The PDK used here is ASAP7 with modified .lib files: the timing, capacitance and power values were changed, while the .lef, .gds and wire RC files are unchanged. All results below are for the modified .lib, and differ from what the original PDK gives.

`src/rtl/fetch_ctrl_pkg.sv`:
```
// Shared definitions for the instruction-fetch sequencer: default widths,
// displacement width and the fetch FSM state encoding.
package fetch_ctrl_pkg;

  localparam int DEF_ADDR_W  = 16;
  localparam int DEF_INSTR_W = 16;
  localparam int DISP_W      = 8;

  typedef enum logic [1:0] {
    ST_IDLE = 2'd0,
    ST_REQ  = 2'd1,
    ST_FULL = 2'd2,
    ST_DROP = 2'd3
  } fetch_state_e;

endpackage

```
`src/rtl/fetch_ctrl_next_pc.sv`:
```
// Combinational next-PC logic: sequential increment and the redirect target
// (jump target, or branch base plus sign-extended displacement; jump wins).
module fetch_ctrl_next_pc
  import fetch_ctrl_pkg::*;
#(
  parameter int ADDR_W = DEF_ADDR_W
) (
  input  logic [ADDR_W-1:0] pc_i,
  input  logic              jump_i,
  input  logic [ADDR_W-1:0] jump_tgt_i,
  input  logic [ADDR_W-1:0] branch_pc_i,
  input  logic [DISP_W-1:0] displacement_i,
  output logic [ADDR_W-1:0] pc_inc_o,
  output logic [ADDR_W-1:0] target_o
);

  logic [ADDR_W-1:0] w_disp_ext;
  logic [ADDR_W-1:0] w_branch_tgt;

  // Both sums wrap modulo 2^ADDR_W, so all-ones + 1 lands on zero.
  assign w_disp_ext   = {{(ADDR_W-DISP_W){displacement_i[DISP_W-1]}}, displacement_i};
  assign w_branch_tgt = branch_pc_i + w_disp_ext;
  assign pc_inc_o     = pc_i + ADDR_W'(1);
  assign target_o     = jump_i ? jump_tgt_i : w_branch_tgt;

endmodule

```
`src/rtl/fetch_ctrl.sv`:
```
// Instruction-fetch sequencer: PC, imem req/ack handshake, one-entry decode buffer
// and redirect squashing. Define FETCH_PERF_CNT_EN to add redirect/stall counters.
module fetch_ctrl
  import fetch_ctrl_pkg::*;
#(
  parameter int                ADDR_W    = DEF_ADDR_W,
  parameter int                INSTR_W   = DEF_INSTR_W,
  parameter logic [ADDR_W-1:0] RESET_VEC = '0
) (
  input  logic               clk_i,
  input  logic               rst_i,
  input  logic               halt_i,
  output logic               imem_req_o,
  output logic [ADDR_W-1:0]  imem_addr_o,
  input  logic               imem_ack_i,
  input  logic [INSTR_W-1:0] imem_data_i,
  output logic               instr_valid_o,
  output logic [INSTR_W-1:0] instr_o,
  output logic [ADDR_W-1:0]  instr_pc_o,
  input  logic               instr_ready_i,
  input  logic               jump_i,
  input  logic [ADDR_W-1:0]  jump_tgt_i,
  input  logic               branch_i,
  input  logic [ADDR_W-1:0]  branch_pc_i,
  input  logic [DISP_W-1:0]  displacement_i
`ifdef FETCH_PERF_CNT_EN
  ,
  output logic [15:0]        redirect_cnt_o,
  output logic [15:0]        stall_cnt_o
`endif
);

  fetch_state_e       r_state, w_state_nxt, w_resume_state;
  logic [ADDR_W-1:0]  r_pc, w_pc_nxt;
  logic [ADDR_W-1:0]  r_addr, w_addr_nxt;
  logic               r_valid, w_valid_nxt;
  logic [INSTR_W-1:0] r_instr, w_instr_nxt;
  logic [ADDR_W-1:0]  r_instr_pc, w_instr_pc_nxt;
  logic [ADDR_W-1:0]  w_pc_inc, w_target, w_drop_pc;
  logic               w_redirect;

  fetch_ctrl_next_pc #(.ADDR_W(ADDR_W)) u_next_pc (
    .pc_i           (r_pc),
    .jump_i         (jump_i),
    .jump_tgt_i     (jump_tgt_i),
    .branch_pc_i    (branch_pc_i),
    .displacement_i (displacement_i),
    .pc_inc_o       (w_pc_inc),
    .target_o       (w_target)
  );

  assign w_redirect     = jump_i | branch_i;
  assign w_resume_state = halt_i ? ST_IDLE : ST_REQ;
  assign w_drop_pc      = w_redirect ? w_target : r_pc;

  always_ff @(posedge clk_i) begin
    if (rst_i) begin
      r_state    <= ST_IDLE;
      r_pc       <= RESET_VEC;
      r_addr     <= RESET_VEC;
      r_valid    <= 1'b0;
      r_instr    <= '0;
      r_instr_pc <= '0;
    end else begin
      r_state    <= w_state_nxt;
      r_pc       <= w_pc_nxt;
      r_addr     <= w_addr_nxt;
      r_valid    <= w_valid_nxt;
      r_instr    <= w_instr_nxt;
      r_instr_pc <= w_instr_pc_nxt;
    end
  end

  // r_addr only changes on entry to REQ, so an outstanding request never moves;
  // DROP keeps the stale address on the bus while r_pc already holds the new target.
  always_comb begin
    w_state_nxt    = r_state;
    w_pc_nxt       = r_pc;
    w_addr_nxt     = r_addr;
    w_valid_nxt    = r_valid;
    w_instr_nxt    = r_instr;
    w_instr_pc_nxt = r_instr_pc;
    case (r_state)
      ST_IDLE: begin
        if (w_redirect) begin
          w_pc_nxt = w_target;
        end else if (!halt_i) begin
          w_state_nxt = ST_REQ;
          w_addr_nxt  = r_pc;
        end
      end
      ST_REQ: begin
        if (imem_ack_i && !w_redirect) begin
          w_instr_nxt    = imem_data_i;
          w_instr_pc_nxt = r_pc;
          w_pc_nxt       = w_pc_inc;
          w_valid_nxt    = 1'b1;
          w_state_nxt    = ST_FULL;
        end else if (imem_ack_i) begin
          w_pc_nxt    = w_target;
          w_addr_nxt  = w_target;
          w_state_nxt = w_resume_state;
        end else if (w_redirect) begin
          w_pc_nxt    = w_target;
          w_state_nxt = ST_DROP;
        end
      end
      ST_FULL: begin
        if (w_redirect) begin
          w_valid_nxt = 1'b0;
          w_pc_nxt    = w_target;
          w_addr_nxt  = w_target;
          w_state_nxt = w_resume_state;
        end else if (instr_ready_i) begin
          w_valid_nxt = 1'b0;
          w_addr_nxt  = r_pc;
          w_state_nxt = w_resume_state;
        end
      end
      ST_DROP: begin
        if (imem_ack_i) begin
          w_pc_nxt    = w_drop_pc;
          w_addr_nxt  = w_drop_pc;
          w_state_nxt = w_resume_state;
        end else if (w_redirect) begin
          w_pc_nxt = w_target;
        end
      end
      default: w_state_nxt = ST_IDLE;
    endcase
  end

  assign imem_req_o    = (r_state == ST_REQ) || (r_state == ST_DROP);
  assign imem_addr_o   = r_addr;
  assign instr_valid_o = r_valid;
  assign instr_o       = r_instr;
  assign instr_pc_o    = r_instr_pc;

`ifdef FETCH_PERF_CNT_EN
  logic [15:0] r_redirect_cnt;
  logic [15:0] r_stall_cnt;

  // Saturating counters; a cycle with both jump and branch is one redirect.
  always_ff @(posedge clk_i) begin
    if (rst_i) begin
      r_redirect_cnt <= '0;
      r_stall_cnt    <= '0;
    end else begin
      if (w_redirect && (r_redirect_cnt != 16'hFFFF))
        r_redirect_cnt <= r_redirect_cnt + 16'd1;
      if ((r_state == ST_FULL) && !instr_ready_i && (r_stall_cnt != 16'hFFFF))
        r_stall_cnt <= r_stall_cnt + 16'd1;
    end
  end

  assign redirect_cnt_o = r_redirect_cnt;
  assign stall_cnt_o    = r_stall_cnt;
`else
  // Performance counters compiled out: no extra ports or state.
`endif

endmodule

```
`config.mk`:
```
export PLATFORM = asap7
export DESIGN_NAME = fetch_ctrl
export DESIGN_NICKNAME = d
export VERILOG_FILES = /design/src/rtl/fetch_ctrl_pkg.sv /design/src/rtl/fetch_ctrl_next_pc.sv /design/src/rtl/fetch_ctrl.sv
export SDC_FILE = /design/constraint.sdc
export NUM_CORES = 1
export LEC_CHECK = 0
export ABC_CLOCK_PERIOD_IN_PS = 220
export BC_NLDM_LIB_FILES = /design/modified/asap7sc7p5t_AO_RVT_FF_nldm_211120.lib /design/modified/asap7sc7p5t_INVBUF_RVT_FF_nldm_220122.lib /design/modified/asap7sc7p5t_OA_RVT_FF_nldm_211120.lib /design/modified/asap7sc7p5t_SIMPLE_RVT_FF_nldm_211120.lib /design/modified/asap7sc7p5t_SEQ_RVT_FF_nldm_220123.lib
export BUFFER_PORTS_ARGS = -buffer_cell BUFx2_ASAP7_75t_R
export CAP_MARGIN = 20
export CORE_MARGIN = 1
export CORE_UTILIZATION = 58
export CORNER = BC
export CTS_BUF_LIST = BUFx4_ASAP7_75t_R
export DETAILED_ROUTE_END_ITERATION = 16
export PLACE_DENSITY = 0.83
export SYNTH_ARGS = -nofsm -noshare
export SYNTH_HDL_FRONTEND = slang
export SYNTH_HIERARCHICAL = 1
export SYNTH_MINIMUM_KEEP_SIZE = 0
export SYNTH_SLANG_ARGS = --single-unit
```
`constraint.sdc`:
```
# times in ps, capacitances in fF
create_clock -name clk_i -period 220 [get_ports clk_i]
set_input_delay 33 -clock clk_i [delete_from_list [all_inputs] [get_ports clk_i]]
set_output_delay 33 -clock clk_i [all_outputs]
set_load 5 [all_outputs]
```
`asap7_excerpts/config.mk`:
```
# From asap7/config.mk (excerpt)
# A value set with ?= is a default, which the design's own settings replace.
export DONT_USE_CELLS          = *x1p*_ASAP7* *xp*_ASAP7*
export DONT_USE_CELLS          += SDF* ICG*
export PLACE_DENSITY ?= 0.60
export MIN_ROUTING_LAYER       ?= M2
export MIN_CLK_ROUTING_LAYER   ?= M4
export MAX_ROUTING_LAYER       ?= M7
```
`asap7_excerpts/tech.lef`:
```
# From asap7/lef/asap7_tech_1x_201209.lef (excerpt)
LAYER M2
  TYPE ROUTING ;
  DIRECTION HORIZONTAL ;
  WIDTH 0.018 ;
  PITCH 0.045 0.036 ;
END M2
LAYER M3
  TYPE ROUTING ;
  DIRECTION VERTICAL ;
  PITCH 0.036 ;
  WIDTH 0.018 ;
END M3
LAYER M4
  TYPE ROUTING ;
  DIRECTION HORIZONTAL ;
  PITCH 0.048 ;
  WIDTH 0.024 ;
END M4
LAYER M5
  TYPE ROUTING ;
  DIRECTION VERTICAL ;
  PITCH 0.048 ;
  WIDTH 0.024 ;
END M5
LAYER M6
  TYPE ROUTING ;
  DIRECTION HORIZONTAL ;
  PITCH 0.064 ;
  WIDTH 0.032 ;
END M6
LAYER M7
  TYPE ROUTING ;
  DIRECTION VERTICAL ;
  PITCH 0.064 ;
  WIDTH 0.032 ;
  TYPE ROUTING ;
  DIRECTION VERTICAL ;
END M7
# From asap7/lef/asap7sc7p5t_28_R_1x_220121a.lef (excerpt)
SITE asap7sc7p5t
  CLASS CORE ;
  SIZE 0.054 BY 0.270 ;
END asap7sc7p5t
```
`asap7_excerpts/setRC.tcl`:
```
# From asap7/setRC.tcl (excerpt)
# kohm/um and fF/um, for estimates until the routed wires are extracted.
set_layer_rc -layer M2 -resistance 4.62311E-02 -capacitance 1.84542E-01
set_layer_rc -layer M3 -resistance 3.63251E-02 -capacitance 1.53955E-01
set_layer_rc -layer M4 -resistance 2.03083E-02 -capacitance 1.89434E-01
set_layer_rc -layer M5 -resistance 1.93005E-02 -capacitance 1.71593E-01
set_layer_rc -layer M6 -resistance 1.18619E-02 -capacitance 1.76146E-01
set_layer_rc -layer M7 -resistance 1.25311E-02 -capacitance 1.47030E-01
set_wire_rc -signal -resistance 3.23151E-02 -capacitance 1.73323E-01
set_wire_rc -clock -resistance 5.13971E-02 -capacitance 1.44549E-01
```
`asap7_excerpts/modified/cells.lib`:
```
/* Modified .lib (not the original ASAP7 values) */
/* Excerpt of the modified library that the flow read. It holds, for a selection of cell families,
   the type with the most instances after synthesis of run 1. Some cells of the worst setup path
   after layout of run 1 are included. Some of that path's arcs have their delay table, with only
   the index points near the path's slews and loads. Where several tables fit an arc's edges, the
   slowest sets its delay; tables that set no delay on this path are left out. The other tables are
   samples, cut to their first index points. All files have the units and conditions of the first.
   Other cells, attributes and tables are omitted. */
/* /design/modified/asap7sc7p5t_AO_RVT_FF_nldm_211120.lib (modified) */
library (asap7sc7p5t_AO_RVT_FF_nldm_211120) {
  delay_model : table_lookup;
  capacitive_load_unit (1,ff);
  leakage_power_unit : "1pW";
  time_unit : "1ps";
  voltage_unit : "1V";
  nom_voltage : 0.77;
  lu_table_template (delay_template_7x7_x1) {
    variable_1 : input_net_transition;
    variable_2 : total_output_net_capacitance;
  }
  cell (AOI221x1_ASAP7_75t_R) {
    area : 0.20412;
    leakage_power () {
      value : 100.983;
    }
    pin (Y) {
      direction : output;
      function : "(!A1 * !B1 * !C) + (!A1 * !B2 * !C) + (!A2 * !B1 * !C) + (!A2 * !B2 * !C)";
      timing () {
        related_pin : "A1";
        timing_sense : negative_unate;
        timing_type : combinational;
        cell_rise (delay_template_7x7_x1) {
          index_1 ("5, 10");
          index_2 ("0.72, 1.44, 2.88");
          values ( \
            "10.0589, 12.7976, 18.1841", \
            "11.0602, 13.8335, 19.2429" \
          );
        }
      }
    }
    pin (A1) {
      direction : input;
      capacitance : 0.936636;
    }
    pin (A2) {
      direction : input;
      capacitance : 0.892521;
    }
    pin (B1) {
      direction : input;
      capacitance : 0.938936;
    }
    pin (B2) {
      direction : input;
      capacitance : 0.89971;
    }
    pin (C) {
      direction : input;
      capacitance : 0.915207;
    }
  }
}
/* /design/modified/asap7sc7p5t_INVBUF_RVT_FF_nldm_220122.lib (modified) */
library (asap7sc7p5t_INVBUF_RVT_FF_nldm_211120) {
  lu_table_template (delay_template_7x7_x1) {
    variable_1 : input_net_transition;
    variable_2 : total_output_net_capacitance;
  }
  power_lut_template (power_template_7x7_x1) {
    variable_1 : input_transition_time;
    variable_2 : total_output_net_capacitance;
  }
  cell (BUFx2_ASAP7_75t_R) {
    area : 0.0729;
    leakage_power () {
      value : 115.682;
    }
    pin (Y) {
      direction : output;
      function : "A";
      timing () {
        related_pin : "A";
        timing_sense : positive_unate;
        timing_type : combinational;
        cell_rise (delay_template_7x7_x1) {
          index_1 ("5, 10");
          index_2 ("1.44, 2.88");
          values ( \
            "10.0097, 11.8137", \
            "11.2125, 13.0119" \
          );
        }
      }
    }
    pin (A) {
      direction : input;
      capacitance : 0.461634;
    }
  }
  cell (INVx1_ASAP7_75t_R) {
    area : 0.04374;
    leakage_power () {
      value : 64.5801;
    }
    pin (Y) {
      direction : output;
      function : "!A";
      timing () {
        related_pin : "A";
        timing_sense : negative_unate;
        timing_type : combinational;
        cell_rise (delay_template_7x7_x1) {
          index_1 ("10, 20, 40");
          index_2 ("1.44, 2.88, 5.76, 11.52");
          values ( \
            "7.01793, 10.0706, 16.1502, 28.2156", \
            "9.24368, 12.8594, 18.9423, 30.9694", \
            "12.309, 17.1526, 24.4869, 36.7046" \
          );
        }
      }
      internal_power () {
        related_pin : "A";
        rise_power (power_template_7x7_x1) {
          index_1 ("5, 10, 20");
          index_2 ("0.72, 1.44");
          values ( \
            "0.223243, 0.22992", \
            "0.214945, 0.218963", \
            "0.217843, 0.219413" \
          );
        }
      }
    }
    pin (A) {
      direction : input;
      capacitance : 0.546973;
    }
  }
}
/* /design/modified/asap7sc7p5t_OA_RVT_FF_nldm_211120.lib (modified) */
library (asap7sc7p5t_OA_RVT_FF_nldm_211120) {
  lu_table_template (delay_template_7x7_x1) {
    variable_1 : input_net_transition;
    variable_2 : total_output_net_capacitance;
  }
  power_lut_template (power_template_7x7_x1) {
    variable_1 : input_transition_time;
    variable_2 : total_output_net_capacitance;
  }
  cell (OA211x2_ASAP7_75t_R) {
    area : 0.11664;
    leakage_power () {
      value : 123.054;
    }
    pin (Y) {
      direction : output;
      function : "(A1 * B * C) + (A2 * B * C)";
      timing () {
        related_pin : "B";
        timing_sense : positive_unate;
        timing_type : combinational;
        when : "(A1 * A2 * C)";
        cell_fall (delay_template_7x7_x1) {
          index_1 ("5, 10");
          index_2 ("1.44, 2.88");
          values ( \
            "17.6439, 19.6304", \
            "18.7366, 20.7208" \
          );
        }
      }
      internal_power () {
        related_pin : "C";
        when : "(!A1 * A2 * B)";
        rise_power (power_template_7x7_x1) {
          index_1 ("5, 10");
          index_2 ("1.44, 2.88, 5.76");
          values ( \
            "0.268477, 0.275495, 0.286298", \
            "0.265987, 0.272768, 0.283664" \
          );
        }
      }
    }
    pin (A1) {
      direction : input;
      capacitance : 0.616929;
    }
    pin (A2) {
      direction : input;
      capacitance : 0.650278;
    }
    pin (B) {
      direction : input;
      capacitance : 0.498199;
    }
    pin (C) {
      direction : input;
      capacitance : 0.509878;
    }
  }
}
/* /design/modified/asap7sc7p5t_SIMPLE_RVT_FF_nldm_211120.lib (modified) */
library (asap7sc7p5t_SIMPLE_RVT_FF_nldm_250407) {
  lu_table_template (delay_template_7x7) {
    variable_1 : input_net_transition;
    variable_2 : total_output_net_capacitance;
  }
  cell (AND2x2_ASAP7_75t_R) {
    area : 0.08748;
    cell_leakage_power : 191.918;
    leakage_power () {
      value : 191.918;
    }
    pin (Y) {
      direction : output;
      function : "(A * B)";
    }
    pin (A) {
      direction : input;
      capacitance : 0.62208;
    }
    pin (B) {
      direction : input;
      capacitance : 0.634712;
    }
  }
  cell (AND3x1_ASAP7_75t_R) {
    area : 0.08748;
    pin (Y) {
      direction : output;
      function : "(A * B * C)";
      timing () {
        related_pin : "B";
        timing_sense : positive_unate;
        timing_type : combinational;
        cell_fall (delay_template_7x7) {
          index_1 ("5, 10");
          index_2 ("0.72, 1.44");
          values ( \
            "6.61569, 7.78891", \
            "7.62177, 8.79772" \
          );
        }
      }
    }
    pin (A) {
      direction : input;
      capacitance : 0.718654;
    }
    pin (B) {
      direction : input;
      capacitance : 0.673692;
    }
    pin (C) {
      direction : input;
      capacitance : 0.709959;
    }
  }
  cell (MAJx2_ASAP7_75t_R) {
    area : 0.13122;
    cell_leakage_power : 165.479;
    leakage_power () {
      value : 165.479;
    }
    pin (Y) {
      direction : output;
      function : "(A * B) + (A * C) + (B * C)";
      timing () {
        related_pin : "A";
        timing_sense : positive_unate;
        timing_type : combinational;
        cell_rise (delay_template_7x7) {
          index_1 ("5, 10, 20");
          index_2 ("1.44, 2.88, 5.76");
          values ( \
            "9.71256, 11.2152, 13.7858", \
            "10.5567, 12.057, 14.6214", \
            "12.2265, 13.7224, 16.2808" \
          );
        }
      }
    }
    pin (A) {
      direction : input;
      capacitance : 0.547874;
    }
    pin (B) {
      direction : input;
      capacitance : 1.03808;
    }
    pin (C) {
      direction : input;
      capacitance : 0.89396;
    }
  }
  cell (NAND2x1_ASAP7_75t_R) {
    area : 0.08748;
    cell_leakage_power : 111.725;
    leakage_power () {
      value : 111.725;
    }
    pin (Y) {
      direction : output;
      function : "(!A) + (!B)";
      timing () {
        related_pin : "B";
        timing_sense : negative_unate;
        timing_type : combinational;
        cell_fall (delay_template_7x7) {
          index_1 ("5, 10, 20");
          index_2 ("0.72, 1.44");
          values ( \
            "3.35255, 4.36236", \
            "4.10164, 5.31092", \
            "4.96747, 6.57272" \
          );
        }
      }
    }
    pin (A) {
      direction : input;
      capacitance : 1.21925;
    }
    pin (B) {
      direction : input;
      capacitance : 1.22102;
    }
  }
  cell (NOR2x1_ASAP7_75t_R) {
    area : 0.08748;
    cell_leakage_power : 84.4061;
    leakage_power () {
      value : 84.4061;
    }
    pin (Y) {
      direction : output;
      function : "(!A * !B)";
      timing () {
        related_pin : "A";
        timing_sense : negative_unate;
        timing_type : combinational;
        cell_rise (delay_template_7x7) {
          index_1 ("5, 10, 20");
          index_2 ("0.72, 1.44, 2.88");
          values ( \
            "3.98137, 5.08985, 7.25789", \
            "4.69651, 5.84037, 8.01925", \
            "5.61784, 6.98163, 9.40273" \
          );
        }
      }
    }
    pin (A) {
      direction : input;
      capacitance : 1.27464;
    }
    pin (B) {
      direction : input;
      capacitance : 1.2919;
    }
  }
  cell (OR2x2_ASAP7_75t_R) {
    area : 0.08748;
    cell_leakage_power : 161.266;
    leakage_power () {
      value : 161.266;
    }
    pin (Y) {
      direction : output;
      function : "(A) + (B)";
    }
    pin (A) {
      direction : input;
      capacitance : 0.591343;
    }
    pin (B) {
      direction : input;
      capacitance : 0.589203;
    }
  }
  cell (OR4x1_ASAP7_75t_R) {
    area : 0.10206;
    pin (Y) {
      direction : output;
      function : "(A) + (B) + (C) + (D)";
      timing () {
        related_pin : "C";
        timing_sense : positive_unate;
        timing_type : combinational;
        cell_fall (delay_template_7x7) {
          index_1 ("5, 10");
          index_2 ("0.72, 1.44");
          values ( \
            "18.7583, 20.92", \
            "19.4283, 21.5801" \
          );
        }
      }
    }
    pin (A) {
      direction : input;
      capacitance : 0.676638;
    }
    pin (B) {
      direction : input;
      capacitance : 0.632054;
    }
    pin (C) {
      direction : input;
      capacitance : 0.630704;
    }
    pin (D) {
      direction : input;
      capacitance : 0.649356;
    }
  }
  cell (XNOR2x2_ASAP7_75t_R) {
    area : 0.16038;
    pin (Y) {
      direction : output;
      function : "(A * B) + (!A * !B)";
      timing () {
        related_pin : "B";
        timing_sense : positive_unate;
        timing_type : combinational;
        when : "A";
        cell_fall (delay_template_7x7) {
          index_1 ("5, 10");
          index_2 ("1.44, 2.88, 5.76");
          values ( \
            "12.0611, 13.736, 16.4964", \
            "12.7566, 14.4298, 17.193" \
          );
        }
      }
    }
    pin (A) {
      direction : input;
      capacitance : 1.29869;
    }
    pin (B) {
      direction : input;
      capacitance : 1.21721;
    }
  }
  cell (XOR2x2_ASAP7_75t_R) {
    area : 0.16038;
    cell_leakage_power : 184.532;
    leakage_power () {
      value : 184.532;
    }
    pin (Y) {
      direction : output;
      function : "(A * !B) + (!A * B)";
    }
    pin (A) {
      direction : input;
      capacitance : 1.19499;
    }
    pin (B) {
      direction : input;
      capacitance : 1.29809;
    }
  }
}
/* /design/modified/asap7sc7p5t_SEQ_RVT_FF_nldm_220123.lib (modified) */
library (asap7sc7p5t_SEQ_RVT_FF_nldm_220123) {
  lu_table_template (delay_template_7x7) {
    variable_1 : input_net_transition;
    variable_2 : total_output_net_capacitance;
  }
  power_lut_template (passive_power_template_7x1) {
    variable_1 : input_transition_time;
  }
  cell (DFFHQNx1_ASAP7_75t_R) {
    area : 0.2916;
    leakage_power () {
      value : 265.228;
    }
    pin (QN) {
      direction : output;
      function : "IQN";
      timing () {
        related_pin : "CLK";
        timing_sense : non_unate;
        timing_type : rising_edge;
        cell_fall (delay_template_7x7) {
          index_1 ("5, 10, 20, 40");
          index_2 ("1.44, 2.88");
          values ( \
            "26.4839, 30.7585", \
            "27.6147, 31.8903", \
            "29.6245, 33.8956", \
            "32.5262, 36.7964" \
          );
        }
      }
    }
    pin (CLK) {
      direction : input;
      capacitance : 0.459369;
      internal_power () {
        when : "(!D * !QN)";
        fall_power (passive_power_template_7x1) {
          index_1 ("5, 10, 20");
          values ( \
            "0.766435, 0.760248, 0.754742" \
          );
        }
      }
    }
    pin (D) {
      direction : input;
      capacitance : 0.546788;
    }
    ff (IQN,IQNN) {
      clocked_on : "CLK";
      next_state : "!D";
    }
  }
}
```
# results with the modified .lib
# Yosys cells after proc, flatten, opt, wreduce, memory -nomap -nowiden
# Index checks and enable logic that the tools add are counted.
# W data, S select, Z words.
[totals]
elab_cells = 57
output_inout_bits = 50
regBits = 67
input_bits = 63
[op_classes]
n_reduce_logical = 10
n_addsub = 2
n_bitwise = 1
eq_ne = 11
muxes = 27
[op_table]
columns = ["cell", "count"]
rows = [
  ["$mux W16", 11],
  ["$pmux W16 S4", 1],
  ["$pmux W16 S2", 1],
  ["$add A16 B1 Y16 const B", 1],
  ["$add A16 B16 Y16", 1],
  ["$mux W2", 8],
  ["$ne A2 B2 Y1 const B", 6],
  ["$pmux W2 S4", 1],
  ["$reduce_and A6 Y1", 1],
  ["$reduce_and A5 Y1", 1],
  ["$eq A2 B2 Y1 const B", 2],
  ["$mux W1", 4],
  ["$ne A4 B4 Y1 const B", 1],
  ["$ne A3 B3 Y1 const B", 1],
  ["$reduce_and A3 Y1", 1],
  ["$reduce_or A3 Y1", 1],
  ["$eq A2 B1 Y1 const B", 1],
  ["$logic_not A2 Y1", 1],
  ["$pmux W1 S2", 1],
  ["$reduce_and A2 Y1", 1],
  ["$reduce_bool A2 Y1", 1],
  ["$logic_and A1 B1 Y1", 1],
  ["$logic_not A1 Y1", 1],
  ["$logic_or A1 B1 Y1", 1],
  ["$or A1 B1 Y1", 1],
]

# Depth between registers and ports, before layout
# Gate-level depths: netlist of run 1.
[depth]
depth_word = 6
mapped_depth = 12
mapped_depth_nobuf = 12

# Modules after synthesis
# Netlist of run 1, hierarchy kept.
[by_module_without_submodules]
columns = ["module", "instances", "cells_each", "seq_area_each_um2", "area_per_inst_um2"]
rows = [
  ["fetch_ctrl", 1, 384, 19.537, 48.435],
  ["fetch_ctrl_next_pc", 1, 193, 0.000, 21.739],
]

# Worst setup path after synthesis of run 1
# OpenSTA, ideal clock, no wires.
[synth_timing]
path_kind = "input to register"
startpoint = "input port branch_pc_i[1]"
endpoint = "register r_addr[9], in the netlist imem_addr_o[9]"
path_buffers = 0
t_arrival_ps = 191.6
setup_time_ps = 10.2
path_stages = 10
setup_slack_ps = 18.2
required_time_ps = 209.8
cell_sequence = "AO31x2 -> AO31x2 -> AOI211x1 -> AO21x2 -> XNOR2x2 -> AO21x2 -> INVx1 -> OR3x1 -> OA211x2 -> AOI221x1"
[synth_between]
elab_chain_len = 5
elab_cells_between_ends = 8
cone_classes = "1 x add/sub; 7 x mux"
[synth_rtl]
columns = ["element", "line_no", "source"]
rows = [
  ["from (decl)", "fetch_ctrl.sv:24", "input logic [ADDR_W-1:0] branch_pc_i,"],
  ["$add A16 B16 Y16 (*)", "fetch_ctrl_next_pc.sv:22", "assign w_branch_tgt = branch_pc_i + w_disp_ext;"],
  ["$mux W16 (*)", "fetch_ctrl_next_pc.sv:24", "assign target_o = jump_i ? jump_tgt_i : w_branch_tgt;"],
  ["via w_target[9]", "fetch_ctrl.sv:39", "logic [ADDR_W-1:0] w_pc_inc, w_target, w_drop_pc;"],
  ["$mux W16, on equally long branches", "n/a", ""],
  ["$mux W16, on equally long branches", "fetch_ctrl.sv:121, fetch_ctrl.sv:93", ""],
  ["$pmux W16 S4 (*)", "fetch_ctrl.sv:83", "case (r_state)"],
  ["to (signal assigned)", "fetch_ctrl.sv:67", "r_addr <= w_addr_nxt;"],
  ["to (decl)", "fetch_ctrl.sv:35", "logic [ADDR_W-1:0] r_addr, w_addr_nxt;"],
]
# The timed path passes the listed nets; every way through them passes the cells marked *. The select of a mux whose other input is x is not followed.
# A chain may end at the register's enable or synchronous reset.

# Worst setup path after layout of run 1
[layout_timing]
startpoint = "register r_pc[1]"
endpoint = "register r_pc[14]"
[layout_between]
elab_chain_len = 3
[layout_rtl]
columns = ["element", "line_no", "source"]
rows = [
  ["from (decl)", "fetch_ctrl.sv:34", "logic [ADDR_W-1:0] r_pc, w_pc_nxt;"],
  ["from (signal assigned)", "fetch_ctrl.sv:66", "r_pc <= w_pc_nxt;"],
  ["$add A16 B1 Y16", "fetch_ctrl_next_pc.sv:23", "assign pc_inc_o = pc_i + ADDR_W'(1);"],
  ["via w_pc_inc[14]", "fetch_ctrl.sv:39", ""],
  ["$mux W16", "fetch_ctrl.sv:93", "if (imem_ack_i && !w_redirect) begin"],
  ["$pmux W16 S2", "fetch_ctrl.sv:83", ""],
]
# The timed path passes the listed nets, and every way through them passes these cells.

# Cells and area after synthesis of run 1, for the excerpt's cell types
[synth_cell_usage]
columns = ["cell", "count", "area_um2"]
rows = [
  ["INVx1", 111, 4.855],
  ["DFFHQNx1", 67, 19.537],
  ["OA211x2", 62, 7.232],
  ["BUFx2", 33, 2.406],
  ["NAND2x1", 28, 2.449],
  ["NOR2x1", 28, 2.449],
  ["OR2x2", 27, 2.362],
  ["XOR2x2", 22, 3.528],
  ["AND2x2", 19, 1.662],
  ["XNOR2x2", 17, 2.726],
  ["AOI221x1", 16, 3.266],
  ["AND3x1", 15, 1.312],
  ["OR4x1", 7, 0.714],
  ["MAJx2", 5, 0.656],
  ["types not in the excerpt (27)", 120, 15.017],
  ["total", 577, 70.174],
]

# Cell delays on the worst setup path of the routed design of run 1
# Extracted parasitics: loads include the wires, and delays are computed at the effective capacitance, not at the whole load.
[layout_path_start]
path_kind = "register to register"
launch_clock_arrival_ps = 34.2
[layout_arcs]
columns = ["cell", "pins", "edge_in_out", "wire_delay_in_ps", "input_transition_ps", "fanout", "load_fF", "cell_delay_ps"]
rows = [
  ["DFFHQNx1", "CLK -> QN", "rise -> fall", 0.0, 13.2, 3, 2.20, 30.4],
  ["INVx1", "A -> Y", "fall -> rise", 0.1, 16.1, 5, 5.26, 16.5],
  ["AND4x1", "D -> Y", "rise -> rise", 0.6, 28.1, 4, 4.42, 21.7],
  ["AND4x1", "D -> Y", "rise -> rise", 0.5, 20.5, 4, 4.19, 21.0],
  ["AND5x1", "E -> Y", "rise -> rise", 0.2, 19.4, 3, 4.28, 24.5],
  ["AND3x1", "C -> Y", "rise -> rise", 0.9, 20.7, 3, 3.57, 17.0],
  ["NAND2x1", "B -> Y", "rise -> fall", 0.3, 16.1, 1, 1.30, 5.8],
  ["XNOR2x2", "B -> Y", "fall -> fall", 0.1, 7.4, 1, 0.79, 11.6],
  ["AND3x1", "B -> Y", "fall -> fall", 0.1, 4.5, 1, 0.85, 6.7],
  ["OR4x1", "C -> Y", "fall -> fall", 0.1, 4.5, 1, 0.59, 18.3],
  ["OA211x2", "B -> Y", "fall -> fall", 0.0, 6.8, 1, 0.58, 16.8],
]
[layout_capture]
t_arrival_ps = 227.5
required_time_ps = 252.2
setup_slack_ps = 24.7

# results with the modified .lib
==> results of run 1 <==
## routing by layer
layer	vias up	global-route usage, %
M1	2138	-
M2	2907	22.9
M3	359	22.6
M4	89	2.73
M5	0	3.09
M6	0	0
M7	-	0
## worst min-delay path by stage
| stage | from | to |
|---|---|---|
| after global placement | imem_addr_o[6] | imem_addr_o[6] |
| final | imem_data_i[13] | instr_o[13] |
| after global routing | imem_data_i[13] | instr_o[13] |
| after floorplan | imem_addr_o[0] | imem_addr_o[0] |
| after detailed placement | imem_addr_o[12] | imem_addr_o[12] |
| after CTS | imem_data_i[13] | instr_o[13] |
## cell families after synthesis
logic type      synth area share (%)
compound gates                  28.4
xor+xnor                        8.91
fa+ha+maj                       1.23
buf+inv                         12.5
flops                           27.8
simple gates                    21.1
## power by group through the flow
| stage | logic, W | registers, W | clock network [W] |
|---|---|---|---|
| after floorplan | 0.00116 | 0.000735 | 0 |
| after global placement | 0.00125 | 0.000761 | 0 |
| after detailed placement | 0.00126 | 0.000764 | 0 |
| after CTS | 0.00126 | 0.000749 | 0.000361 |
| after global routing | 0.00130 | 0.000755 | 0.000374 |
| final | 0.00127 | 0.000748 | 0.000361 |
## synthesized netlist by cell type (4+ instances only)
| library cell | count |
|---|---|
| AND3x1 | 15 |
| OA211x2 | 62 |
| OA31x2 | 4 |
| NOR2x1 | 28 |
| OR3x1 | 22 |
| OR4x1 | 7 |
| AO31x2 | 4 |
| BUFx2 | 33 |
| XNOR2x2 | 17 |
| OR2x2 | 27 |
| AOI221x1 | 16 |
| XOR2x2 | 22 |
| OA21x2 | 12 |
| DFFHQNx1 | 67 |
| AND2x2 | 19 |
| OA222x2 | 13 |
| BUFx3 | 7 |
| NAND2x1 | 28 |
| AND4x1 | 6 |
| MAJx2 | 5 |
| AO21x1 | 16 |
| INVx1 | 111 |
| OAI21x1 | 4 |
## critical path: stages, from the launching register on
cell	delay, ps
DFFHQNx1	30
INVx1	17
AND4x1	22
AND4x1	21
AND5x1	25
AND3x1	17
NAND2x1	6
XNOR2x2	12
AND3x1	7
OR4x1	18
OA211x2	17
## flip-flops by register name, summed over array words and instances (netlist names)
name	count
imem_addr_o	16
instr_valid_o	1
r_state	2
instr_pc_o	16
r_pc	16
instr_o	16
## cell type report
type	instances	area share, %
flip-flops and latches	67	24.6
repair buffers	123	11.5
multi-input cells	353	52.7
clock inverters	6	0.971
inverters	112	6.18
well taps	80	2.93
clock buffers	9	1.15
## through the flow
stage / power, W / cell area, um2 / worst slack (ps)
2_1_floorplan: 0.00190 / 70.2 / 18.2
3_3_place_gp: 0.00201 / 77.9 / 10.7
3_5_place_dp: 0.00202 / 77.9 / 9.65
4_1_cts: 0.00237 / 79.5 / 26.9
5_1_grt: 0.00243 / 79.5 / 19.8
6_report: 0.00238 / 79.5 / 24.7
==> results.txt, run 1 <==
----------------------------------------------------
[Route]
  M3 routed wirelength ... 766 um
  Top routing layer used ... M5
  Via density per instance ... 7.32
  DRC violation total after the first TritonRoute iteration ... about 160
  Detailed-routed wire length on M4 ... between 100 and 150 um
  Number of detailed-routing iterations run before antenna repair ... 4
  Aggregate routed wire length ... roughly 1.5 mm
  Number of vias after detailed routing ... 5,493
  Number of remaining DRC errors ... 0
  M2 routed wirelength after detailed routing ... slightly below 500 um
  Average wire length per cell after detail routing ... 1.95 um
  Number of nets with antenna violations after detailed routing ... 0

[Synth]
  Fraction of the yosys area taken by sequential cells ... between 20 and 30%
  Largest area contributor in the netlist ... DFFHQNx1
  Top cell type's share of synthesized area ... 27.8%
  Post-synth design cell area ... 70.2 um2
  Seq cells post-synth ... 67
  Instance count of the mapped netlist ... 577
  Avg Cell Area, Syn ... 0.122 um2
  Unique masters post-synth ... 41
  Total of warnings raised by yosys ... 33
  Synth async-reset ratio ... 0%
  Main synth FF type ... DFFHQNx1
  Largest cells by area after synthesis ... DFFHQNx1 (28%), OA211x2 (10%), INVx1 (6.9%)
  Syn Nets ... 641

[Die]
  Die boundary width ... 13.0 um
  Area of the core ... 118 um2
  Die height ... 13.0 um
  Overall die area ... between 150 and 200 um2
  Num rows ... 40
  I/O Pins ... 113
  Initial standard-cell utilization of the core ... 59.3%

[Layout]
  Synth-to-Final Area Change ... 13.4%
  Nets@finish ... 730
  # fillers ... 652
  Area of the multi-input gates ... 41.9 um2
  Antenna fix cells ... 0
  Layout cell share with drive strength beyond 1 ... 49.6%
  Leading cell types in the layout, fill and taps excluded ... BUFx2 (112), INVx1 (111), DFFHQNx1 (67)
  Fin cells ... 750
  Post-layout utilization of the core ... 67.2%
  Commonest non-fill, non-tap cell in the layout ... BUFx2
  Flip-flop and latch area ... 19.5 um2

[GRT]
  Largest net degree at the start of global routing ... 60
  Grt ovf ... 0
  Overall track demand over capacity in global routing ... 10.6%
  Global-route wire length before repair ... about 2.4 mm
  Via count of the first global-routing pass ... 5,188

[Placement]
  IO Port Bufs ... around 110
  Placed cell count ... 735
  Routability congestion estimate ... 0.533
  Detailed Place HPWL ... 1.11 mm

[Power]
  Areal power density over the cells ... between 20,000 and 30,000 nW/um2
  Peak VDD IR ... about 16,000 uV
  Proportion of power drawn by the clock network ... about 15%
  Int Pwr ... 0.00153 W
  Psw ... 0.000850 W
  Portion of total power attributed to sequential cells ... 31.5%
  Switching Share ... 35.8%
  Part of the total power dissipated in combinational logic ... 53.3%
  Static leakage ... 75.1 nW

[Clocking]
  Cts repair resizes ... 0
  Hold buffers post-CTS ... 0
  Clock tree from TritonCTS ... built
  Number of sinks driven by the clock tree ... 67
  CTS clk-pin slew, worst paths ... between 10 and 15 ps
  CTS buffer count ... 9
  Clock latency at the later pin of the worst-skew pair ... around 34 ps
  Setup Buffers After CTS ... 0
  Maximum level of the CTS H-tree ... 3
  Maximum buffer depth of the clock tree ... 2
  Clock root buffer master ... BUFx4

[Hold path]
  Number of cells traversed by the worst hold path ... 2
  Worst min path class ... primary input to register

[Timing]
  Maximum clock rate ... 5.12 GHz
  Min cycle time layout ... approximately 200 ps
  Count of endpoints failing hold in the final timing report ... 0
  Setup repair after global routing missed its margin ... false
  Portion of the clock cycle consumed by the worst path in the final layout ... around nine tenths
  Slew at the pin closest to its max-slew limit ... around 130 ps
  Worst-case headroom to the max-slew limit ... 58.6%
  Post-Route Setup TNS ... 0 ps
  Final-report setup violation count ... 0
  Final Slew Violations ... 0
  Setup skew after layout ... between 2 and 2.5 ps
  Hold slack final ... 12.0 ps

[Setup path]
  Startpoint of the worst setup timing path ... r_pc[1]
  R2R setup slack ... 25 ps
  Launch point of the worst reg-to-reg path ... r_pc[1]
  Critical-path maximum fanout ... 5
  Crit path capture type ... register
  Count of cells along the worst register-to-register path ... 10
  Crit path arrival time ... 228 ps
  Worst endpoint required time ... 252 ps
  WS Path Type ... register to register
  Capturing point of the worst reg2reg path ... r_pc[14]
  Timing endpoint of the critical path ... r_pc[14]
  Critical path startpoint category ... register

[Run status]
  Result of the run ... complete, no violations

[Flow run]
  Maximum Capacitance Violations ... 0

----------------------------------------------------
(Power assumes the default switching activity.)
==> inputs of run 2 (changes only) <==
--- a/config.mk
+++ b/config.mk
@@ -9,12 +9,14 @@
 export BC_NLDM_LIB_FILES = /design/modified/asap7sc7p5t_AO_RVT_FF_nldm_211120.lib /design/modified/asap7sc7p5t_INVBUF_RVT_FF_nldm_220122.lib /design/modified/asap7sc7p5t_OA_RVT_FF_nldm_211120.lib /design/modified/asap7sc7p5t_SIMPLE_RVT_FF_nldm_211120.lib /design/modified/asap7sc7p5t_SEQ_RVT_FF_nldm_220123.lib
 export BUFFER_PORTS_ARGS = -buffer_cell BUFx2_ASAP7_75t_R
 export CAP_MARGIN = 20
+export CELL_PAD_IN_SITES_DETAIL_PLACEMENT = 0
+export CELL_PAD_IN_SITES_GLOBAL_PLACEMENT = 1
 export CORE_MARGIN = 1
-export CORE_UTILIZATION = 58
+export CORE_UTILIZATION = 44
 export CORNER = BC
 export CTS_BUF_LIST = BUFx4_ASAP7_75t_R
 export DETAILED_ROUTE_END_ITERATION = 16
-export PLACE_DENSITY = 0.83
+export PLACE_DENSITY = 0.81
 export SYNTH_ARGS = -nofsm -noshare
 export SYNTH_HDL_FRONTEND = slang
 export SYNTH_HIERARCHICAL = 1
# results with the modified .lib
==> run 2 against run 1 <==
- clock power increased by 4%
- cell area increased by 1.0%
- combinational power about the same
- worst hold slack improved by 0.88 ps
- wire length increased by 5.9%
- via count decreased by 0.75%
- count of clock-buffer cells in the layout increased by 1
- non-clock buffer count increased by 5
- die area increased by 27%
- utilization decreased by 16 points
- global-route usage decreased by 1.7 points
- cell count increased by 2.4%
- largest cell class unchanged
==> results.txt, run 2 (synthesis results as in run 1) <==
----------------------------------------------------
[Layout]
  Commonest non-fill, non-tap cell in the layout ... BUFx2
  Leading cell types in the layout, fill and taps excluded ... BUFx2 (112), INVx1 (111), DFFHQNx1 (67)
  Fin cells ... 768
  Antenna fix cells ... 0
  Synth-to-Final Area Change ... 14.5%
  Layout cell share with drive strength beyond 1 ... 50.0%
  Nets@finish ... 735

[Setup path]
  Ordered list of cells on the worst path ... INVx1, AND4x1, AND4x1, AND5x1, AND3x1, NAND2x1, XNOR2x2, AND3x1, OR4x1, OA211x2
  Critical path startpoint category ... register
  Worst endpoint required time ... ~250 ps
  Critical-path maximum fanout ... 4
  Critical path's top delay family ... simple AND/OR/NAND/NOR gates
  Logic depth of the worst setup path including buffers ... 10
  Count of cells along the worst register-to-register path ... 10
  Buffer and inverter count on the worst path ... 1
  R2R setup slack ... around 24 ps
  Crit path arrival time ... 229 ps
  Critical-path cell with the highest stage delay ... DFFHQNx1
  Delay of the slowest cell on the worst path ... 33 ps
  WS Path Type ... register to register
  Crit path capture type ... register

[Route]
  Via density per instance ... 7.10
  Aggregate routed wire length ... 1.55 mm
  Average wire length per cell after detail routing ... around 2 um
  Number of remaining DRC errors ... 0
  Number of detailed-routing iterations run before antenna repair ... 4
  Number of vias after detailed routing ... about 5,500
  Number of nets with antenna violations after detailed routing ... 0
  DRC violation total after the first TritonRoute iteration ... roughly 160

[Timing]
  Setup skew after layout ... 2.17 ps
  Slew at the pin closest to its max-slew limit ... 129 ps
  Setup repair after global routing missed its margin ... false
  Min cycle time layout ... between 150 and 200 ps
  Count of endpoints failing hold in the final timing report ... 0
  Post-Route Setup TNS ... 0 ps
  Maximum clock rate ... 5.10 GHz
  Final-report setup violation count ... 0
  Final Slew Violations ... 0
  Portion of the clock cycle consumed by the worst path in the final layout ... 89.1%
  Worst-case headroom to the max-slew limit ... between 50% and 60%

[Clocking]
  Clock root buffer master ... BUFx4
  Maximum buffer depth of the clock tree ... 2
  Setup Buffers After CTS ... 0
  Maximum level of the CTS H-tree ... 3
  Clock tree from TritonCTS ... built
  Cts repair resizes ... 0
  Hold buffers post-CTS ... 0
  CTS clk-pin slew, worst paths ... 14 ps
  CTS buffer count ... 9
  Number of sinks driven by the clock tree ... 67
  Clock latency at the later pin of the worst-skew pair ... roughly 35 ps

[Power]
  Areal power density over the cells ... 30,000 nW/um2
  Peak VDD IR ... 7440 uV
  Static leakage ... 75.8 nW

[Die]
  Overall die area ... 214 um2
  Die boundary width ... about 15 um
  Num rows ... 46
  Die height ... between 10 and 15 um
  Initial standard-cell utilization of the core ... 44.9%
  I/O Pins ... between 100 and 150
  Area of the core ... 156 um2

[Placement]
  Placed cell count ... 752
  Routability congestion estimate ... 0.551
  IO Port Bufs ... 112
  Detailed Place HPWL ... between 1 and 1.5 mm

[GRT]
  Grt ovf ... 0
  Global-route wire length before repair ... 2.47 mm
  Via count of the first global-routing pass ... 5,072
  Largest net degree at the start of global routing ... 38
  Overall track demand over capacity in global routing ... 8.91%

[Hold path]
  Number of cells traversed by the worst hold path ... 2
  Worst min path class ... primary input to register

[Flow run]
  Maximum Capacitance Violations ... 0

[Run status]
  Result of the run ... complete, no violations

----------------------------------------------------
[run 2: cell type report]
cell class / count / area (um2)
tap: 92 / 2.68
multi-input combinational: 353 / 41.9
clock inverter: 6 / 0.744
timing repair buffer: 128 / 9.56
inverter: 112 / 4.91
sequential: 67 / 19.5
clock buffer: 10 / 1.02
fill: 852 / 75.9
[run 2: where the power goes]
part	switching, W	internal, W	leakage (nW)
clock network	0.000167	0.000210	1.81
logic	0.000619	0.000674	54.8
registers	0.0000693	0.000667	19.2
[run 2: layer usage]
metal / up-vias / routed length, um / GRT usage, %
M1: 2149 / - / -
M4: 96 / 145 / 2.31
M6: 0 / 0 / 0
M2: 2858 / 595 / 20.7
M3: 349 / 730 / 17.1
M7: - / 0 / 0
M5: 0 / 79 / 3.49
[run 2: worst register-to-register path, stage delays in order, from the launching register on]
cell	delay (ps)
DFFHQNx1	33
INVx1	14
AND4x1	22
AND4x1	22
AND5x1	25
AND3x1	18
NAND2x1	6
XNOR2x2	12
AND3x1	7
OR4x1	18
OA211x2	17
[run 2: path summary, 6_finish.rpt]
check,startpoint,endpoint
setup / recovery,r_pc[3],r_pc[14]
hold / removal,imem_data_i[13],instr_o[13]
setup reg to reg,r_pc[3],r_pc[14]
hold reg to reg,imem_addr_o[10],imem_addr_o[10]
[run 2: stage by stage]
step / area (um2) / power, W / util (%) / hold slack (ps) / setup WS [ps]
after CTS: 80.4 / 0.00241 / 51.4 / 11.7 / 25.4
after global routing: 80.4 / 0.00247 / 51.4 / 11.0 / 20.7
final: 80.4 / 0.00241 / 51.4 / 12.9 / 24.1
after detailed placement: 78.6 / 0.00204 / 50.3 / 32.3 / 9.44
after global placement: 78.6 / 0.00204 / 50.3 / 32.7 / 10.4
after floorplan: 70.2 / 0.00190 / - / 31.1 / 18.2
==> inputs of run 3 (changes only) <==
--- a/config.mk
+++ b/config.mk
@@ -5,6 +5,7 @@
 export SDC_FILE = /design/constraint.sdc
 export NUM_CORES = 1
 export LEC_CHECK = 0
+export ABC_AREA = 1
 export ABC_CLOCK_PERIOD_IN_PS = 220
 export BC_NLDM_LIB_FILES = /design/modified/asap7sc7p5t_AO_RVT_FF_nldm_211120.lib /design/modified/asap7sc7p5t_INVBUF_RVT_FF_nldm_220122.lib /design/modified/asap7sc7p5t_OA_RVT_FF_nldm_211120.lib /design/modified/asap7sc7p5t_SIMPLE_RVT_FF_nldm_211120.lib /design/modified/asap7sc7p5t_SEQ_RVT_FF_nldm_220123.lib
 export BUFFER_PORTS_ARGS = -buffer_cell BUFx2_ASAP7_75t_R
@@ -12,11 +13,11 @@
 export CELL_PAD_IN_SITES_DETAIL_PLACEMENT = 0
 export CELL_PAD_IN_SITES_GLOBAL_PLACEMENT = 1
 export CORE_MARGIN = 1
-export CORE_UTILIZATION = 44
+export CORE_UTILIZATION = 45
 export CORNER = BC
 export CTS_BUF_LIST = BUFx4_ASAP7_75t_R
 export DETAILED_ROUTE_END_ITERATION = 16
-export PLACE_DENSITY = 0.81
+export PLACE_DENSITY = 0.82
 export SYNTH_ARGS = -nofsm -noshare
 export SYNTH_HDL_FRONTEND = slang
 export SYNTH_HIERARCHICAL = 1
# results with the modified .lib
==> run 3 against run 2 <==
- first-iteration DRC count decreased by 20%
- cell area increased by 19%
- worst setup slack improved by 13 ps
- via count increased by 8.0%
- fmax increased by 7.0%
- critical path depth decreased by 2
- worst hold slack got worse by 5.4 ps
- clock power increased by 4%
- largest power group unchanged
==> results.txt, run 3 <==
----------------------------------------------------
[Clocking]
  Cts repair resizes ... 0
  Clock latency at the later pin of the worst-skew pair ... 35 ps
  Clock tree from TritonCTS ... built
  Clock root buffer master ... BUFx4
  Maximum level of the CTS H-tree ... 3
  Maximum buffer depth of the clock tree ... 2
  CTS buffer count ... 9
  CTS clk-pin slew, worst paths ... 15 ps
  Number of sinks driven by the clock tree ... 67
  Hold buffers post-CTS ... 0
  Setup Buffers After CTS ... 0

[Synth]
  Fraction of the yosys area taken by sequential cells ... between 20% and 30%
  Share of the synthesized area in compound gates (AO/OA/AOI/OAI) ... between 20% and 30%
  Seq cells post-synth ... 67
  Leading cell type by number of instances after synthesis ... INVx1
  Largest cells by area after synthesis ... DFFHQNx1 (23%), NOR2x1 (11%), OAI21x1 (9.2%)
  Instance count of the mapped netlist ... between 700 and 800
  Post-synth design cell area ... 85.1 um2
  Dominant combinational cell family by area after synthesis ... simple AND/OR/NAND/NOR gates
  Fraction of the mapped netlist area in simple logic gates ... 30.4%
  Largest area contributor in the netlist ... DFFHQNx1
  Share of synthesized cell area in full adder, half adder and majority cells ... 0.394%
  Xor-xnor portion of the synthesized cell area ... 8.75%
  Main synth FF type ... DFFHQNx1
  Unique masters post-synth ... 34
  Total of warnings raised by yosys ... 33
  Synth async-reset ratio ... 0%
  Top cell type's share of synthesized area ... ~23%
  Syn Nets ... around 800
  Avg Cell Area, Syn ... around 0.11 um2
  Synth top cells by count ... INVx1 (119), NOR2x1 (106), NAND2x1 (85), DFFHQNx1 (67), OAI21x1 (67)

[Setup path]
  Crit path capture type ... register
  Worst endpoint required time ... 249 ps
  Launch point of the worst reg-to-reg path ... r_state[1]
  Startpoint of the worst setup timing path ... r_state[1]
  Critical-path maximum fanout ... 20
  Crit path arrival time ... 212 ps
  Critical path startpoint category ... register
  WS Path Type ... register to register

[Route]
  Via density per instance ... about 6.2
  Number of remaining DRC errors ... 0
  Aggregate routed wire length ... 1.62 mm
  DRC violation total after the first TritonRoute iteration ... 129
  Number of vias after detailed routing ... 5,890
  Number of detailed-routing iterations run before antenna repair ... 3
  Number of nets with antenna violations after detailed routing ... 0
  Average wire length per cell after detail routing ... 1.70 um

[Timing]
  Setup skew after layout ... 2.37 ps
  Worst-case headroom to the max-slew limit ... 75.8%
  Slew at the pin closest to its max-slew limit ... 77.6 ps
  Setup repair after global routing missed its margin ... false
  Count of endpoints failing hold in the final timing report ... 0
  Post-Route Setup TNS ... 0 ps
  Final-report setup violation count ... 0
  Min cycle time layout ... about 180 ps
  Portion of the clock cycle consumed by the worst path in the final layout ... 83.3%
  Final Slew Violations ... 0
  Maximum clock rate ... 5.46 GHz

[GRT]
  Grt ovf ... 0
  Via count of the first global-routing pass ... 5,852
  Largest net degree at the start of global routing ... 40
  Overall track demand over capacity in global routing ... under 10%
  Global-route wire length before repair ... between 2 and 3 mm

[Die]
  Area of the core ... 185 um2
  Overall die area ... 248 um2
  I/O Pins ... 113
  Die height ... approximately 16 um
  Initial standard-cell utilization of the core ... 46.0%
  Die boundary width ... 15.8 um
  Num rows ... 50

[Placement]
  Detailed Place HPWL ... 1.31 mm
  Placed cell count ... 937
  IO Port Bufs ... 112
  Routability congestion estimate ... around 0.55

[Layout]
  Layout cell share with drive strength beyond 1 ... a little under two fifths
  Nets@finish ... about 900
  Antenna fix cells ... 0
  Synth-to-Final Area Change ... 12.5%
  Commonest non-fill, non-tap cell in the layout ... INVx1
  Fin cells ... 953
  # fillers ... 1,008
  Leading cell types in the layout, fill and taps excluded ... INVx1 (119), BUFx2 (112), NOR2x1 (106)

[Power]
  Areal power density over the cells ... 26,800 nW/um2
  Peak VDD IR ... 7310 uV
  Static leakage ... 96.0 nW

[Hold path]
  Worst min path class ... primary input to register
  Min-delay src ... imem_data_i[6]

[Run status]
  Result of the run ... complete, no violations

[Flow run]
  Maximum Capacitance Violations ... 0

----------------------------------------------------
==> run 3: critical path: stages, from the launching register on <==
cell,delay [ps]
DFFHQNx1,37
INVx2,11
BUFx3,31
NAND2x1,11
OAI21x1,15
NOR3x2,22
INVx6,19
NOR2x1,11
NOR2x2,5
==> run 3: final timing paths <==
check | cells past startpoint | to | slack, ps
max | 8 | imem_addr_o[11] | 37
min | 2 | instr_o[6] | 7
max reg2reg | 8 | imem_addr_o[11] | 37
min reg2reg | 3 | imem_addr_o[1] | 32
==> run 3: cell families after synthesis <==
logic type               count (synthesis)
buffers and inverters                  174
flip-flops                              67
XOR/XNOR                                46
adder cells (fa/ha/maj)                  2
AO/OA/AOI/OAI                          198
AND/OR/NAND/NOR                        273
==> run 3: area by class of cell <==
type                            count  area, um2  area share, %
Sequential cell                    67       19.5           20.4
Multi-Input combinational cell    519       55.5           58.0
Inverter                          127       5.73           5.99
Tap cell                          100       2.92           3.05
Clock inverter                      7       1.81           1.89
Timing Repair Buffer              124       9.27           9.69
Clock buffer                        9      0.919          0.959
==> run 3: routing by layer <==
layer	vias up	routed length (um)	track usage, %
M2	3079	661	18.8
M5	0	56	2.46
M7	-	0	0
M4	55	126	2.14
M1	2534	-	-
M6	0	0	0
M3	222	779	16.7
==> run 3: report_power, final <==
group	leakage (nW)	internal [W]	switching [W]
Sequential	19.2	0.000652	0.0000447
Combinational	74.7	0.000628	0.000853
Clock	2.14	0.000207	0.000185
Total	96.0	0.00149	0.00108
==> run 3: per-stage QoR <==
| step | setup slack, ps | util (%) | instance area (um2) | total power (W) | hold WS [ps] |
|---|---|---|---|---|---|
| after floorplan | 46.4 | - | 85.1 | 0.00204 | 30.9 |
| after global placement | 30.2 | 50.2 | 93.0 | 0.00219 | 31.5 |
| after detailed placement | 28.1 | 50.2 | 93.0 | 0.00220 | 31.7 |
| after CTS | 39.2 | 51.7 | 95.7 | 0.00258 | 6.31 |
| after global routing | 32.1 | 51.7 | 95.7 | 0.00265 | 4.74 |
| final | 36.8 | 51.7 | 95.7 | 0.00257 | 7.48 |
